The PDK used here is IHP SG13G2 with a modified .lib file: the timing, capacitance and power values were changed, while the .lef, .gds and wire RC files are unchanged. All results below are for the modified .lib, and differ from what the original PDK gives.

`config.mk`:
```
export PLATFORM = ihp-sg13g2
export DESIGN_NAME = usb_boot_supervisor
export DESIGN_NICKNAME = d
export VERILOG_FILES = /design/src/rtl/usb_boot_pkg.sv /design/src/rtl/led_breathe_pwm.sv /design/src/rtl/usb_boot_supervisor.sv
export SDC_FILE = /design/constraint.sdc
export NUM_CORES = 1
export LEC_CHECK = 0
export BUFFER_PORTS_ARGS = -buffer_cell sg13g2_buf_2
export CORE_AREA = 24 24 145 148
export CTS_BUF_LIST = sg13g2_buf_8
export CTS_CLUSTER_SIZE = 4
export DETAILED_ROUTE_END_ITERATION = 16
export DIE_AREA = 0 0 169 172
export HOLD_SLACK_MARGIN = 0.03
export LIB_FILES = /design/modified/sg13g2_stdcell_typ_1p20V_25C.lib
export PLACE_DENSITY_LB_ADDON = 0.25
export SLEW_MARGIN = 20
export SYNTH_ARGS = -nofsm -noshare
export SYNTH_HDL_FRONTEND = slang
export SYNTH_SLANG_ARGS = --single-unit
```
`constraint.sdc`:
```
create_clock -name clk_48mhz -period 3.9 [get_ports clk_48mhz]
set_input_delay 0.975 -clock clk_48mhz [delete_from_list [all_inputs] [get_ports clk_48mhz]]
set_output_delay 0.975 -clock clk_48mhz [all_outputs]
set_load 0.01 [all_outputs]
```
`src/rtl/usb_boot_pkg.sv`:
```
// usb_boot_pkg: shared FSM state encoding and LED mode codes for the boot supervisor
package usb_boot_pkg;
   typedef enum logic [1:0] {ACTIVE = 2'd0, DELAY = 2'd1, BOOT = 2'd2} state_t;
   localparam logic [1:0] LED_OFF = 2'd0;
   localparam logic [1:0] LED_ON = 2'd1;
   localparam logic [1:0] LED_BREATHE = 2'd2;
   localparam logic [1:0] LED_BLINK = 2'd3;
endpackage

```
`src/rtl/led_breathe_pwm.sv`:
```
// led_breathe_pwm: microsecond divider, breathing level ramp and PWM comparator
module led_breathe_pwm #(
   parameter int CLK_FREQ_HZ = 48000000,
   parameter int PWM_BITS = 8,
   parameter int STEP_US = 1000
) (
   input logic clk_48mhz,
   input logic reset,
   output logic breathe_out,
   output logic dir_up
);
   localparam int DIV = CLK_FREQ_HZ / 1000000;
   localparam int UW = $clog2(DIV);
   localparam int SW = STEP_US > 1 ? $clog2(STEP_US) : 1;
   localparam logic [PWM_BITS-1:0] MAX = '1;
   logic [UW-1:0] us_cnt;
   logic [SW-1:0] step_cnt;
   logic [PWM_BITS-1:0] level, pwm_cnt;
   logic us_tick, step_tick;
   assign us_tick = us_cnt == UW'(DIV - 1);
   assign step_tick = us_tick && step_cnt == SW'(STEP_US - 1);
   assign breathe_out = level > pwm_cnt;
   // each extreme holds for one extra step while the direction flips
   always_ff @(posedge clk_48mhz) begin
      if (reset) begin
         us_cnt <= '0;
         step_cnt <= '0;
         level <= '0;
         pwm_cnt <= '0;
         dir_up <= 1'b1;
      end else begin
         pwm_cnt <= pwm_cnt + 1'b1;
         us_cnt <= us_tick ? '0 : us_cnt + 1'b1;
         if (us_tick) step_cnt <= step_tick ? '0 : step_cnt + 1'b1;
         if (step_tick) begin
            if (dir_up) begin
               if (level == MAX) dir_up <= 1'b0;
               else level <= level + 1'b1;
            end else begin
               if (level == '0) dir_up <= 1'b1;
               else level <= level - 1'b1;
            end
         end
      end
   end
endmodule

```
`src/rtl/usb_boot_supervisor.sv`:
```
// usb_boot_supervisor: LED mode muxing, SOF-based host presence and delayed boot handoff
module usb_boot_supervisor
   import usb_boot_pkg::*;
#(
   parameter int CLK_FREQ_HZ = 48000000,
   parameter int NUM_LEDS = 1,
   parameter int PWM_BITS = 8,
   parameter int STEP_US = 1000,
   parameter int HOST_TIMEOUT_CYCLES = 33554432,
   parameter int BOOT_DELAY_CYCLES = 48000
) (
   input logic clk_48mhz,
   input logic reset,
   input logic sof_valid,
   input logic boot_req,
   input logic [2*NUM_LEDS-1:0] led_mode,
   output logic [NUM_LEDS-1:0] led,
   output logic host_present,
   output logic boot,
   output logic [1:0] state
);
   localparam int TW = $clog2(HOST_TIMEOUT_CYCLES + 1);
   localparam int DW = BOOT_DELAY_CYCLES > 1 ? $clog2(BOOT_DELAY_CYCLES) : 1;
   localparam logic [TW-1:0] T_MAX = TW'(HOST_TIMEOUT_CYCLES);
   localparam logic [DW-1:0] DLY_LOAD = DW'(BOOT_DELAY_CYCLES > 0 ? BOOT_DELAY_CYCLES - 1 : 0);
   state_t st, st_nxt;
   logic [TW-1:0] timer, timer_nxt;
   logic [DW-1:0] dly_cnt;
   logic [NUM_LEDS-1:0] led_nxt;
   logic req_q, timeout, breathe, dir_up;
   led_breathe_pwm #(.CLK_FREQ_HZ(CLK_FREQ_HZ), .PWM_BITS(PWM_BITS), .STEP_US(STEP_US)) u_pwm (
      .clk_48mhz(clk_48mhz),
      .reset(reset),
      .breathe_out(breathe),
      .dir_up(dir_up)
   );
   assign state = st;
   assign timer_nxt = sof_valid ? '0 : timer == T_MAX ? T_MAX : timer + 1'b1;
   // an SOF arriving on the timeout cycle rescues the host
   assign timeout = !sof_valid && timer == T_MAX;
   // boot_req is registered first, so acceptance happens one edge after sampling
   always_comb begin
      st_nxt = st;
      if (st == BOOT || timeout) st_nxt = BOOT;
      else if (st == DELAY) st_nxt = dly_cnt == '0 ? BOOT : DELAY;
      else if (req_q) st_nxt = BOOT_DELAY_CYCLES == 0 ? BOOT : DELAY;
   end
   always_comb begin
      led_nxt = '0;
      for (int i = 0; i < NUM_LEDS; i++)
         led_nxt[i] = led_mode[2*i+:2] == LED_ON ? 1'b1 :
                      led_mode[2*i+:2] == LED_BREATHE ? breathe :
                      led_mode[2*i+:2] == LED_BLINK ? dir_up : 1'b0;
   end
   always_ff @(posedge clk_48mhz) begin
      if (reset) begin
         st <= ACTIVE;
         timer <= '0;
         dly_cnt <= '0;
         req_q <= 1'b0;
         host_present <= 1'b0;
         boot <= 1'b0;
         led <= '0;
      end else begin
         st <= st_nxt;
         timer <= timer_nxt;
         req_q <= boot_req;
         host_present <= sof_valid | (host_present & (timer_nxt != T_MAX));
         dly_cnt <= st == DELAY ? dly_cnt - 1'b1 : DLY_LOAD;
         boot <= st_nxt == BOOT;
         led <= st_nxt == BOOT ? '0 : led_nxt;
      end
   end
endmodule

```
`ihp-sg13g2_excerpts/config.mk`:
```
# Some lines of ihp-sg13g2/config.mk
# The design's config.mk overrides what is set with ?=.
export DONT_USE_CELLS += \
sg13g2_lgcp_1 \
sg13g2_sighold \
sg13g2_slgcp_1 \
sg13g2_dfrbp_2
export IO_PLACER_V ?= Metal2
export IO_PLACER_H ?= Metal3
export CORE_MARGIN ?= 17.5
export PLACE_DENSITY ?= 0.65
export MIN_ROUTING_LAYER    ?= Metal2
export MAX_ROUTING_LAYER    ?= Metal5
```
`ihp-sg13g2_excerpts/tech.lef`:
```
# Some lines of ihp-sg13g2/lef/sg13g2_tech.lef
LAYER Metal2
  TYPE ROUTING ;
  DIRECTION VERTICAL ;
  PITCH 0.48 ;
  WIDTH 0.20 ;
END Metal2
LAYER Metal3
  TYPE ROUTING ;
  DIRECTION HORIZONTAL ;
  PITCH 0.42 ;
  WIDTH 0.20 ;
END Metal3
LAYER Metal4
  TYPE ROUTING ;
  DIRECTION VERTICAL ;
  PITCH 0.48 ;
  WIDTH 0.20 ;
END Metal4
LAYER Metal5
  TYPE ROUTING ;
  DIRECTION HORIZONTAL ;
  PITCH 0.42 ;
  WIDTH 0.20 ;
END Metal5
# Some lines of ihp-sg13g2/lef/sg13g2_stdcell.lef
SITE CoreSite
  CLASS CORE ;
  SIZE 0.48 BY 3.78 ;
END CoreSite
```
`ihp-sg13g2_excerpts/setRC.tcl`:
```
# Some lines of ihp-sg13g2/setRC.tcl
# kohm/um and pF/um, for estimates until the routed wires are extracted.
set_layer_rc -layer Metal2 -resistance 2.53519E-03 -capacitance 1.69121E-04
set_layer_rc -layer Metal3 -resistance 1.54329E-03 -capacitance 1.82832E-04
set_layer_rc -layer Metal4 -resistance 6.31424E-04 -capacitance 1.66454E-04
set_layer_rc -layer Metal5 -resistance 6.84051E-04 -capacitance 8.57431E-05
set_wire_rc -signal -resistance 2.07259E-03 -capacitance 1.73072E-04
set_wire_rc -clock -resistance 2.48603E-03 -capacitance 1.44812E-04
```
`ihp-sg13g2_excerpts/modified/cells.lib`:
```
/* modified .lib (not the original values) */
/* An excerpt, not the whole library; the values are the modified ones that the flow read. Cells:
   for some kinds of gate, the type with the most total area after synthesis. It also covers part of
   the worst setup path after synthesis. Some of that path's arcs have their delay table, with only
   the index points near the path's slews and loads. The other tables are samples, cut to their
   first index points. Other cells, attributes and tables are omitted. */
/* /design/modified/sg13g2_stdcell_typ_1p20V_25C.lib (modified) */
library (sg13g2_stdcell_typ_1p20V_25C) {
  delay_model : table_lookup;
  capacitive_load_unit (1,pf);
  leakage_power_unit : "1pW";
  time_unit : "1ns";
  voltage_unit : "1V";
  nom_voltage : 1.2;
  power_lut_template (POWER_7x7ds1) {
    variable_1 : input_transition_time;
    variable_2 : total_output_net_capacitance;
  }
  lu_table_template (TIMING_DELAY_7x7ds1) {
    variable_1 : input_net_transition;
    variable_2 : total_output_net_capacitance;
  }
  power_lut_template (passive_POWER_7x1ds1) {
    variable_1 : input_transition_time;
  }
  cell (sg13g2_a21oi_1) {
    area : 9.072;
    cell_leakage_power : 96.1607;
    pin (Y) {
      direction : "output";
      function : "!((A1*A2)+B1)";
      timing () {
        related_pin : "A1";
        timing_sense : negative_unate;
        timing_type : combinational;
        cell_rise (TIMING_DELAY_7x7ds1) {
          index_1 ("0.0186, 0.0966");
          index_2 ("0.001, 0.0234, 0.039");
          values ( \
            "0.0333062, 0.126879, 0.190803", \
            "0.0515799, 0.149925, 0.214149" \
          );
        }
      }
    }
    pin (A1) {
      direction : "input";
      capacitance : 0.0030742;
      rise_capacitance : 0.00304564;
      fall_capacitance : 0.00310276;
    }
    pin (A2) {
      direction : "input";
      capacitance : 0.00311048;
      rise_capacitance : 0.00315774;
      fall_capacitance : 0.00306322;
    }
    pin (B1) {
      direction : "input";
      capacitance : 0.00293586;
      rise_capacitance : 0.00300778;
      fall_capacitance : 0.00286395;
    }
  }
  cell (sg13g2_and4_1) {
    area : 14.5152;
    cell_leakage_power : 145.833;
    pin (X) {
      direction : "output";
      function : "(A*B*C*D)";
      timing () {
        related_pin : "A";
        timing_sense : positive_unate;
        timing_type : combinational;
        cell_rise (TIMING_DELAY_7x7ds1) {
          index_1 ("0.0186, 0.0966, 0.174");
          index_2 ("0.001, 0.0234");
          values ( \
            "0.0830616, 0.143555", \
            "0.105018, 0.166011", \
            "0.12295, 0.184613" \
          );
        }
      }
    }
    pin (A) {
      direction : "input";
      capacitance : 0.00215649;
      rise_capacitance : 0.00214432;
      fall_capacitance : 0.00216866;
    }
    pin (B) {
      direction : "input";
      capacitance : 0.00227117;
      rise_capacitance : 0.00230254;
      fall_capacitance : 0.00223979;
    }
    pin (C) {
      direction : "input";
      capacitance : 0.00226698;
      rise_capacitance : 0.00230682;
      fall_capacitance : 0.00222714;
    }
    pin (D) {
      direction : "input";
      capacitance : 0.00227423;
      rise_capacitance : 0.00232266;
      fall_capacitance : 0.00222579;
    }
  }
  cell (sg13g2_buf_1) {
    area : 7.2576;
    cell_leakage_power : 99.2853;
    pin (X) {
      direction : "output";
      function : "A";
      timing () {
        related_pin : "A";
        timing_sense : positive_unate;
        timing_type : combinational;
        cell_rise (TIMING_DELAY_7x7ds1) {
          index_1 ("0.0186, 0.0966, 0.174, 0.3294");
          index_2 ("0.001, 0.0234, 0.039");
          values ( \
            "0.057156, 0.132612, 0.182725", \
            "0.0954204, 0.171612, 0.221806", \
            "0.119356, 0.196396, 0.246494", \
            "0.152844, 0.23311, 0.283114" \
          );
        }
      }
    }
    pin (A) {
      direction : "input";
      capacitance : 0.0024671;
      rise_capacitance : 0.00249908;
      fall_capacitance : 0.00243511;
    }
  }
  cell (sg13g2_dfrbpq_1) {
    area : 48.9888;
    cell_leakage_power : 444.149;
    pin (Q) {
      direction : "output";
      function : "IQ";
      timing () {
        related_pin : "CLK";
        timing_sense : non_unate;
        timing_type : rising_edge;
        cell_rise (TIMING_DELAY_7x7ds1) {
          index_1 ("0.0186, 0.0966");
          index_2 ("0.001, 0.0234");
          values ( \
            "0.103166, 0.146227", \
            "0.127963, 0.171403" \
          );
        }
      }
    }
    pin (CLK) {
      direction : "input";
      capacitance : 0.00238192;
      rise_capacitance : 0.00255364;
      fall_capacitance : 0.00218159;
      internal_power () {
        rise_power (passive_POWER_7x1ds1) {
          index_1 ("0.0186, 0.0966");
          values ( \
            "0.00817463, 0.00788877" \
          );
        }
      }
    }
    pin (D) {
      direction : "input";
      capacitance : 0.00122087;
      rise_capacitance : 0.0012122;
      fall_capacitance : 0.00122956;
    }
    pin (RESET_B) {
      direction : "input";
      capacitance : 0.00437453;
      rise_capacitance : 0.00438307;
      fall_capacitance : 0.00436741;
    }
    ff (IQ,IQN) {
      clear : "RESET_B'";
      clocked_on : "CLK";
      next_state : "D";
    }
  }
  cell (sg13g2_inv_1) {
    area : 5.4432;
    cell_leakage_power : 48.5125;
    pin (Y) {
      direction : "output";
      function : "!(A)";
      timing () {
        related_pin : "A";
        timing_sense : negative_unate;
        timing_type : combinational;
        cell_rise (TIMING_DELAY_7x7ds1) {
          index_1 ("0.0186, 0.0966");
          index_2 ("0.001, 0.0234, 0.039");
          values ( \
            "0.0172743, 0.0713134, 0.107635", \
            "0.0334601, 0.106998, 0.144767" \
          );
        }
      }
    }
    pin (A) {
      direction : "input";
      capacitance : 0.0028101;
      rise_capacitance : 0.00286082;
      fall_capacitance : 0.0027594;
    }
  }
  cell (sg13g2_mux2_1) {
    area : 18.144;
    cell_leakage_power : 206.925;
    pin (X) {
      direction : "output";
      function : "(!S*A0)+(S*A1)";
      timing () {
        related_pin : "A0";
        timing_sense : positive_unate;
        timing_type : combinational;
        cell_rise (TIMING_DELAY_7x7ds1) {
          index_1 ("0.0186, 0.0966");
          index_2 ("0.001, 0.0234");
          values ( \
            "0.0824283, 0.156109", \
            "0.119481, 0.193509" \
          );
        }
      }
    }
    pin (A0) {
      direction : "input";
      capacitance : 0.00230786;
      rise_capacitance : 0.0023431;
      fall_capacitance : 0.00227261;
    }
    pin (A1) {
      direction : "input";
      capacitance : 0.00239423;
      rise_capacitance : 0.00242933;
      fall_capacitance : 0.00235913;
    }
    pin (S) {
      direction : "input";
      capacitance : 0.00419176;
      rise_capacitance : 0.00423017;
      fall_capacitance : 0.00415334;
    }
  }
  cell (sg13g2_nand4_1) {
    area : 10.8864;
    cell_leakage_power : 58.606;
    pin (Y) {
      direction : "output";
      function : "!(A*B*C*D)";
      timing () {
        related_pin : "A";
        timing_sense : negative_unate;
        timing_type : combinational;
        cell_rise (TIMING_DELAY_7x7ds1) {
          index_1 ("0.0186, 0.0966");
          index_2 ("0.001, 0.0234");
          values ( \
            "0.0275269, 0.0916599", \
            "0.0530506, 0.135338" \
          );
        }
      }
    }
    pin (A) {
      direction : "input";
      capacitance : 0.00289974;
      rise_capacitance : 0.00293149;
      fall_capacitance : 0.00286798;
    }
    pin (B) {
      direction : "input";
      capacitance : 0.00304044;
      rise_capacitance : 0.00313805;
      fall_capacitance : 0.00294283;
    }
    pin (C) {
      direction : "input";
      capacitance : 0.00305936;
      rise_capacitance : 0.0031698;
      fall_capacitance : 0.00294892;
    }
    pin (D) {
      direction : "input";
      capacitance : 0.00302933;
      rise_capacitance : 0.00315248;
      fall_capacitance : 0.00290619;
    }
  }
  cell (sg13g2_nor2_1) {
    area : 7.2576;
    cell_leakage_power : 87.8989;
    pin (Y) {
      direction : "output";
      function : "!(A+B)";
      timing () {
        related_pin : "A";
        timing_sense : negative_unate;
        timing_type : combinational;
        cell_fall (TIMING_DELAY_7x7ds1) {
          index_1 ("0.0966, 0.174");
          index_2 ("0.001, 0.0234");
          values ( \
            "0.0576091, 0.138037", \
            "0.0744944, 0.177682" \
          );
        }
      }
      internal_power () {
        related_pin : "B";
        rise_power (POWER_7x7ds1) {
          index_1 ("0.0186, 0.0966");
          index_2 ("0.001, 0.0234");
          values ( \
            "0.00161027, 0.00191146", \
            "0.00155014, 0.00172886" \
          );
        }
      }
    }
    pin (A) {
      direction : "input";
      capacitance : 0.00240214;
      rise_capacitance : 0.00237962;
      fall_capacitance : 0.00242465;
    }
    pin (B) {
      direction : "input";
      capacitance : 0.00230606;
      rise_capacitance : 0.00236429;
      fall_capacitance : 0.00224782;
    }
  }
  cell (sg13g2_o21ai_1) {
    area : 9.072;
    cell_leakage_power : 145.636;
    pin (Y) {
      direction : "output";
      function : "!((A1+A2)*B1)";
      timing () {
        related_pin : "A1";
        timing_sense : negative_unate;
        timing_type : combinational;
        cell_rise (TIMING_DELAY_7x7ds1) {
          index_1 ("0.0186, 0.0966");
          index_2 ("0.001, 0.0234, 0.039");
          values ( \
            "0.0461206, 0.154303, 0.228379", \
            "0.0657903, 0.176662, 0.250934" \
          );
        }
      }
    }
    pin (A1) {
      direction : "input";
      capacitance : 0.00370871;
      rise_capacitance : 0.0038106;
      fall_capacitance : 0.00360681;
    }
    pin (A2) {
      direction : "input";
      capacitance : 0.00367466;
      rise_capacitance : 0.00388029;
      fall_capacitance : 0.00346903;
    }
    pin (B1) {
      direction : "input";
      capacitance : 0.00353059;
      rise_capacitance : 0.00362958;
      fall_capacitance : 0.0034316;
    }
  }
  cell (sg13g2_or2_1) {
    area : 9.072;
    pin (X) {
      direction : "output";
      function : "(A+B)";
      timing () {
        related_pin : "A";
        timing_sense : positive_unate;
        timing_type : combinational;
        cell_rise (TIMING_DELAY_7x7ds1) {
          index_1 ("0.0966, 0.174, 0.3294");
          index_2 ("0.001, 0.0234");
          values ( \
            "0.113172, 0.193634", \
            "0.142171, 0.223685", \
            "0.184147, 0.267956" \
          );
        }
      }
    }
    pin (A) {
      direction : "input";
      capacitance : 0.00264156;
      rise_capacitance : 0.00263145;
      fall_capacitance : 0.00265166;
    }
    pin (B) {
      direction : "input";
      capacitance : 0.00245792;
      rise_capacitance : 0.00251339;
      fall_capacitance : 0.00240244;
    }
  }
  cell (sg13g2_or4_1) {
    area : 14.5152;
    cell_leakage_power : 74.4654;
    pin (X) {
      direction : "output";
      function : "(A+B+C+D)";
    }
    pin (A) {
      direction : "input";
      capacitance : 0.002769;
      rise_capacitance : 0.00278309;
      fall_capacitance : 0.00275491;
    }
    pin (B) {
      direction : "input";
      capacitance : 0.00267195;
      rise_capacitance : 0.00270951;
      fall_capacitance : 0.0026344;
    }
    pin (C) {
      direction : "input";
      capacitance : 0.0026369;
      rise_capacitance : 0.00269145;
      fall_capacitance : 0.00258236;
    }
    pin (D) {
      direction : "input";
      capacitance : 0.00254905;
      rise_capacitance : 0.00266063;
      fall_capacitance : 0.00243747;
    }
  }
  cell (sg13g2_tiehi) {
    area : 7.2576;
    cell_leakage_power : 30.775;
    pin (L_HI) {
      direction : "output";
      function : "1";
    }
  }
  cell (sg13g2_xnor2_1) {
    area : 14.5152;
    cell_leakage_power : 105.174;
    pin (Y) {
      direction : "output";
      function : "!(A^B)";
      timing () {
        related_pin : "A";
        timing_sense : non_unate;
        timing_type : combinational;
        cell_rise (TIMING_DELAY_7x7ds1) {
          index_1 ("0.0186, 0.0966");
          index_2 ("0.001, 0.0234, 0.039");
          values ( \
            "0.0582038, 0.199464, 0.295691", \
            "0.0876734, 0.233884, 0.330501" \
          );
        }
      }
      internal_power () {
        related_pin : "B";
        rise_power (POWER_7x7ds1) {
          index_1 ("0.0186, 0.0966, 0.174");
          index_2 ("0.001, 0.0234, 0.039");
          values ( \
            "0.00532962, 0.00530747, 0.00518656", \
            "0.0051037, 0.00520933, 0.00518366", \
            "0.00510744, 0.00521867, 0.00518183" \
          );
        }
      }
    }
    pin (A) {
      direction : "input";
      capacitance : 0.00511583;
      rise_capacitance : 0.00514603;
      fall_capacitance : 0.00508563;
    }
    pin (B) {
      direction : "input";
      capacitance : 0.00463036;
      rise_capacitance : 0.00464975;
      fall_capacitance : 0.00461098;
    }
  }
}
```
# results with the modified .lib
== Use of the excerpt's cells after synthesis ==
{| class="wikitable"
|+ Cells by type
! cell !! count !! area of all instances (µm²)
|-
| dfrbpq_1 || 81 || 3,968.1
|-
| nor2_1 || 77 || 558.8
|-
| xnor2_1 || 36 || 522.5
|-
| a21oi_1 || 28 || 254.0
|-
| nand4_1 || 20 || 217.7
|-
| buf_1 || 24 || 174.2
|-
| o21ai_1 || 19 || 172.4
|-
| inv_1 || 20 || 108.9
|-
| and4_1 || 6 || 87.1
|-
| mux2_1 || 4 || 72.6
|-
| or4_1 || 2 || 29.0
|-
| or2_1 || 3 || 27.2
|-
| tiehi || 1 || 7.3
|-
| types not in the excerpt (19) || 155 || 1,647.4
|-
| all cells || 476 || 7,847.2
|}

== Worst setup path after synthesis, arc by arc ==
Ideal clock, no wire load.

* Path type: input -> register
* Input arrival: 0.9750 ns

{| class="wikitable"
|+ Arcs
! cell !! pins !! transitions !! input slew (ns) !! fanout !! load (pF) !! arc delay (ns)
|-
| buf_1 || A to X || rise to rise || 0.0000 || 8 || 0.0241 || 0.1255
|-
| or2_1 || A to X || rise to rise || 0.1222 || 1 || 0.0025 || 0.1282
|-
| buf_1 || A to X || rise to rise || 0.0302 || 8 || 0.0193 || 0.1245
|-
| buf_1 || A to X || rise to rise || 0.1005 || 10 || 0.0238 || 0.1742
|-
| nor2_1 || A to Y || rise to fall || 0.1215 || 1 || 0.0012 || 0.0639
|}

* Arrival: 1.5912 ns
* Data required time: 3.8178 ns
* Setup slack: 2.2266 ns

# results with the modified .lib
==> results.cfg <==
[cells_and_area]
drive_gt1_frac = 0.0528
diodes = 0
final_cell_mix = dfrbpq_1 (81), tiehi (81), nor2_1 (77), xnor2_1 (36), inv_1 (35)
layout.nets = 580
syn_to_final_growth_pct = 13.3

[cts]
cts-htree-levels = 4
cts_hold_repair.buffers = 0
path_clk_slew_ps = 40
insertion_delay_ps = 280
cts_tree = built
post-cts-setup-buffers = 0
clock_path_buffers = 2
root_buffer = buf_8
cts_sinks = 81
cts_resized = 0
cts_buffers = 17

[routing]
viasPerCell = 5.51
dr.first_iter.drc_count = 249
vias = 3235
antenna_left = 0
post-route-drc-count = 0
dr.pass1.iters = 4
routed_wl_um = 11000
wire_per_inst_um = 18.8

[floorplan]
dieWidth_um = 169
io_pins = 11
tap_cells = 0
start_util = 0.536
dieArea_um2 = 29100
core_area_um2 = 14600
placementRows = 32
die_y_um = 172

[logic_synthesis]
synth.ff_latch_count = 81
synth.yosys.seq_area_share = 0.506
syn_inst = 476
synth_cell_types = 32
synth_comb_area_leader = simple AND/OR/NAND/NOR gates
synth-simple-area-share = 0.256
muxShareOfSynthArea = 0.00925
netlist_area_um2 = 7850
synth_compound_area_frac = 0.0643
ys.warnings.count = 1
syn-mean-instance-area_um2 = 16.5
synth_xor_area_frac = 0.118

[worst_setup_path]
critical_path.max_stage_delay_ps = 380
path_common_cell = nand4_1
path_class = register to register
critical_path_required_ps = 4090
critPathArrivalTime_ps = 1940
cp-start-kind = register
cp_cell_sequence = nand4_1 > nor4_2 > nand4_1 > buf_1 > or3_1 > a21oi_1
slowest_stage = nor4_2
end_kind = register
critPathMaxFanout = 7

[sta]
worst_pin_slew_ps = 350
setup_viol_count_final = 0
drv_slew = 0
max_freq_mhz = 572
hold_viol = 0
skew_ps = 7.46
rsz0062_at_grt = false
drv_fanout = 1
fin_crit_sh = 0.449
fin_crit_ps = 1750
setup_ws_ps = 2150
slew_headroom = 0.861
setup_tns_ps = 0

[place]
place_ws_ps = 2030
port_buffers = 10
post-dp-hpwl_um = 8090
gp_routability_congestion = 0.464

[hold_path]
hold_class = register to register

[global_routing]
antenna_found_initial = 0
grt.total_usage = 0.0570
grt_overflow = 0
first_global_vias = 3243
grt_start_max_net_pins = 17
grt_pass1_wl_um = 19200

[run_status]
violations = fanout limit
status = finished, violations left

[pwr]
powerDensity_nw_per_um2 = 154
ir_worst_vdd_uv = 2040
p_leak_uw = 0.238

[flow_run]
maxCapViolations = 0
[worst max-delay path, delay by kind of cell (launching register included)]
kind            cells  cell delay [ps]
compound gates      1               60
simple gates        4             1240
buf+inv             1              220
flops               1              140
[metrics by stage]
| step | hold WS [ps] | instances | power (µW) | cell area [µm²] | utilization |
|---|---|---|---|---|---|
| after floorplan | 182 | 556 | 892 | 8430 | - |
| after global placement | 194 | 555 | 903 | 8410 | 0.575 |
| after detailed placement | 196 | 555 | 905 | 8410 | 0.575 |
| after CTS | 203 | 587 | 1390 | 8890 | 0.608 |
| after global routing | 221 | 587 | 1440 | 8890 | 0.608 |
| final | 198 | 587 | 1370 | 8890 | 0.608 |
[final timing paths]
path	start	to	slack (ps)	cells after the start
worst max-delay path	u_pwm.us_cnt[2]	u_pwm.level[4]	2150	6
worst min-delay path	dly_cnt[12]	dly_cnt[12]	200	2
worst max register to register	u_pwm.us_cnt[2]	u_pwm.level[4]	2150	6
worst min register to register	dly_cnt[12]	dly_cnt[12]	200	2
[kinds of logic (layout without fill, tap and decap cells)]
| family | Yosys count | count (layout) |
|---|---|---|
| xor gates and xnor gates | 64 | 64 |
| DFF | 81 | 81 |
| muxes | 4 | 4 |
| other | 1 | 81 |
| buffers and inverters | 50 | 81 |
| and+or+nand+nor | 223 | 223 |
| AOI/OAI and AO/OA | 53 | 53 |
[registers in the layout, indices dropped and copies added (netlist names)]
name,flops
boot,1
dly_cnt,16
host_present,1
led,1
req_q,1
state,2
timer,26
u_pwm.dir_up,1
u_pwm.level,8
u_pwm.pwm_cnt,8
u_pwm.step_cnt,10
u_pwm.us_cnt,6
[per-layer routing]
metal,vias up,wire [µm],GRT usage
Metal5,-,5,0
Metal2,1389,6300,0.152
Metal4,2,281,0.000950
Metal3,54,4440,0.0840
Metal1,1790,-,-
[cells in the mapped netlist]
cell type,instances,share of area
buf_2,4,0.0046
or3_1,2,0.0032
a22oi_1,2,0.0028
buf_8,1,0.0030
nor4_2,3,0.0083
mux2_1,4,0.0092
nand3_1,18,0.021
tiehi,1,0.00092
nor3_2,1,0.0021
or4_1,2,0.0037
a221oi_1,3,0.0055
nand3b_1,2,0.0032
dfrbpq_1,81,0.51
o21ai_1,19,0.022
nand4_1,20,0.028
and3_1,4,0.0065
and4_1,6,0.011
nand2_1,29,0.027
xor2_1,28,0.052
nor3_1,13,0.015
inv_1,20,0.014
nand2b_1,14,0.016
buf_1,24,0.022
or2_1,3,0.0035
nor4_1,13,0.018
xnor2_1,36,0.067
a21o_1,1,0.0016
buf_4,1,0.0018
and2_1,3,0.0035
nor2b_1,13,0.015
nor2_1,77,0.071
a21oi_1,28,0.032
[cell type report]
class,count,area [µm²]
clock buffer,17,401
clock inverter,15,81.6
multi-input combinational,344,3510
timing repair buffer,29,229
tie,81,588
fill,784,5740
sequential,81,3970
inverter,20,109
[where the power goes]
group | internal, µW | switching, µW | total (µW)
Clock | 255 | 220 | 476
Sequential | 842 | 11.2 | 854
Combinational | 13.6 | 29.5 | 43.2
(Power assumes the default switching activity.)
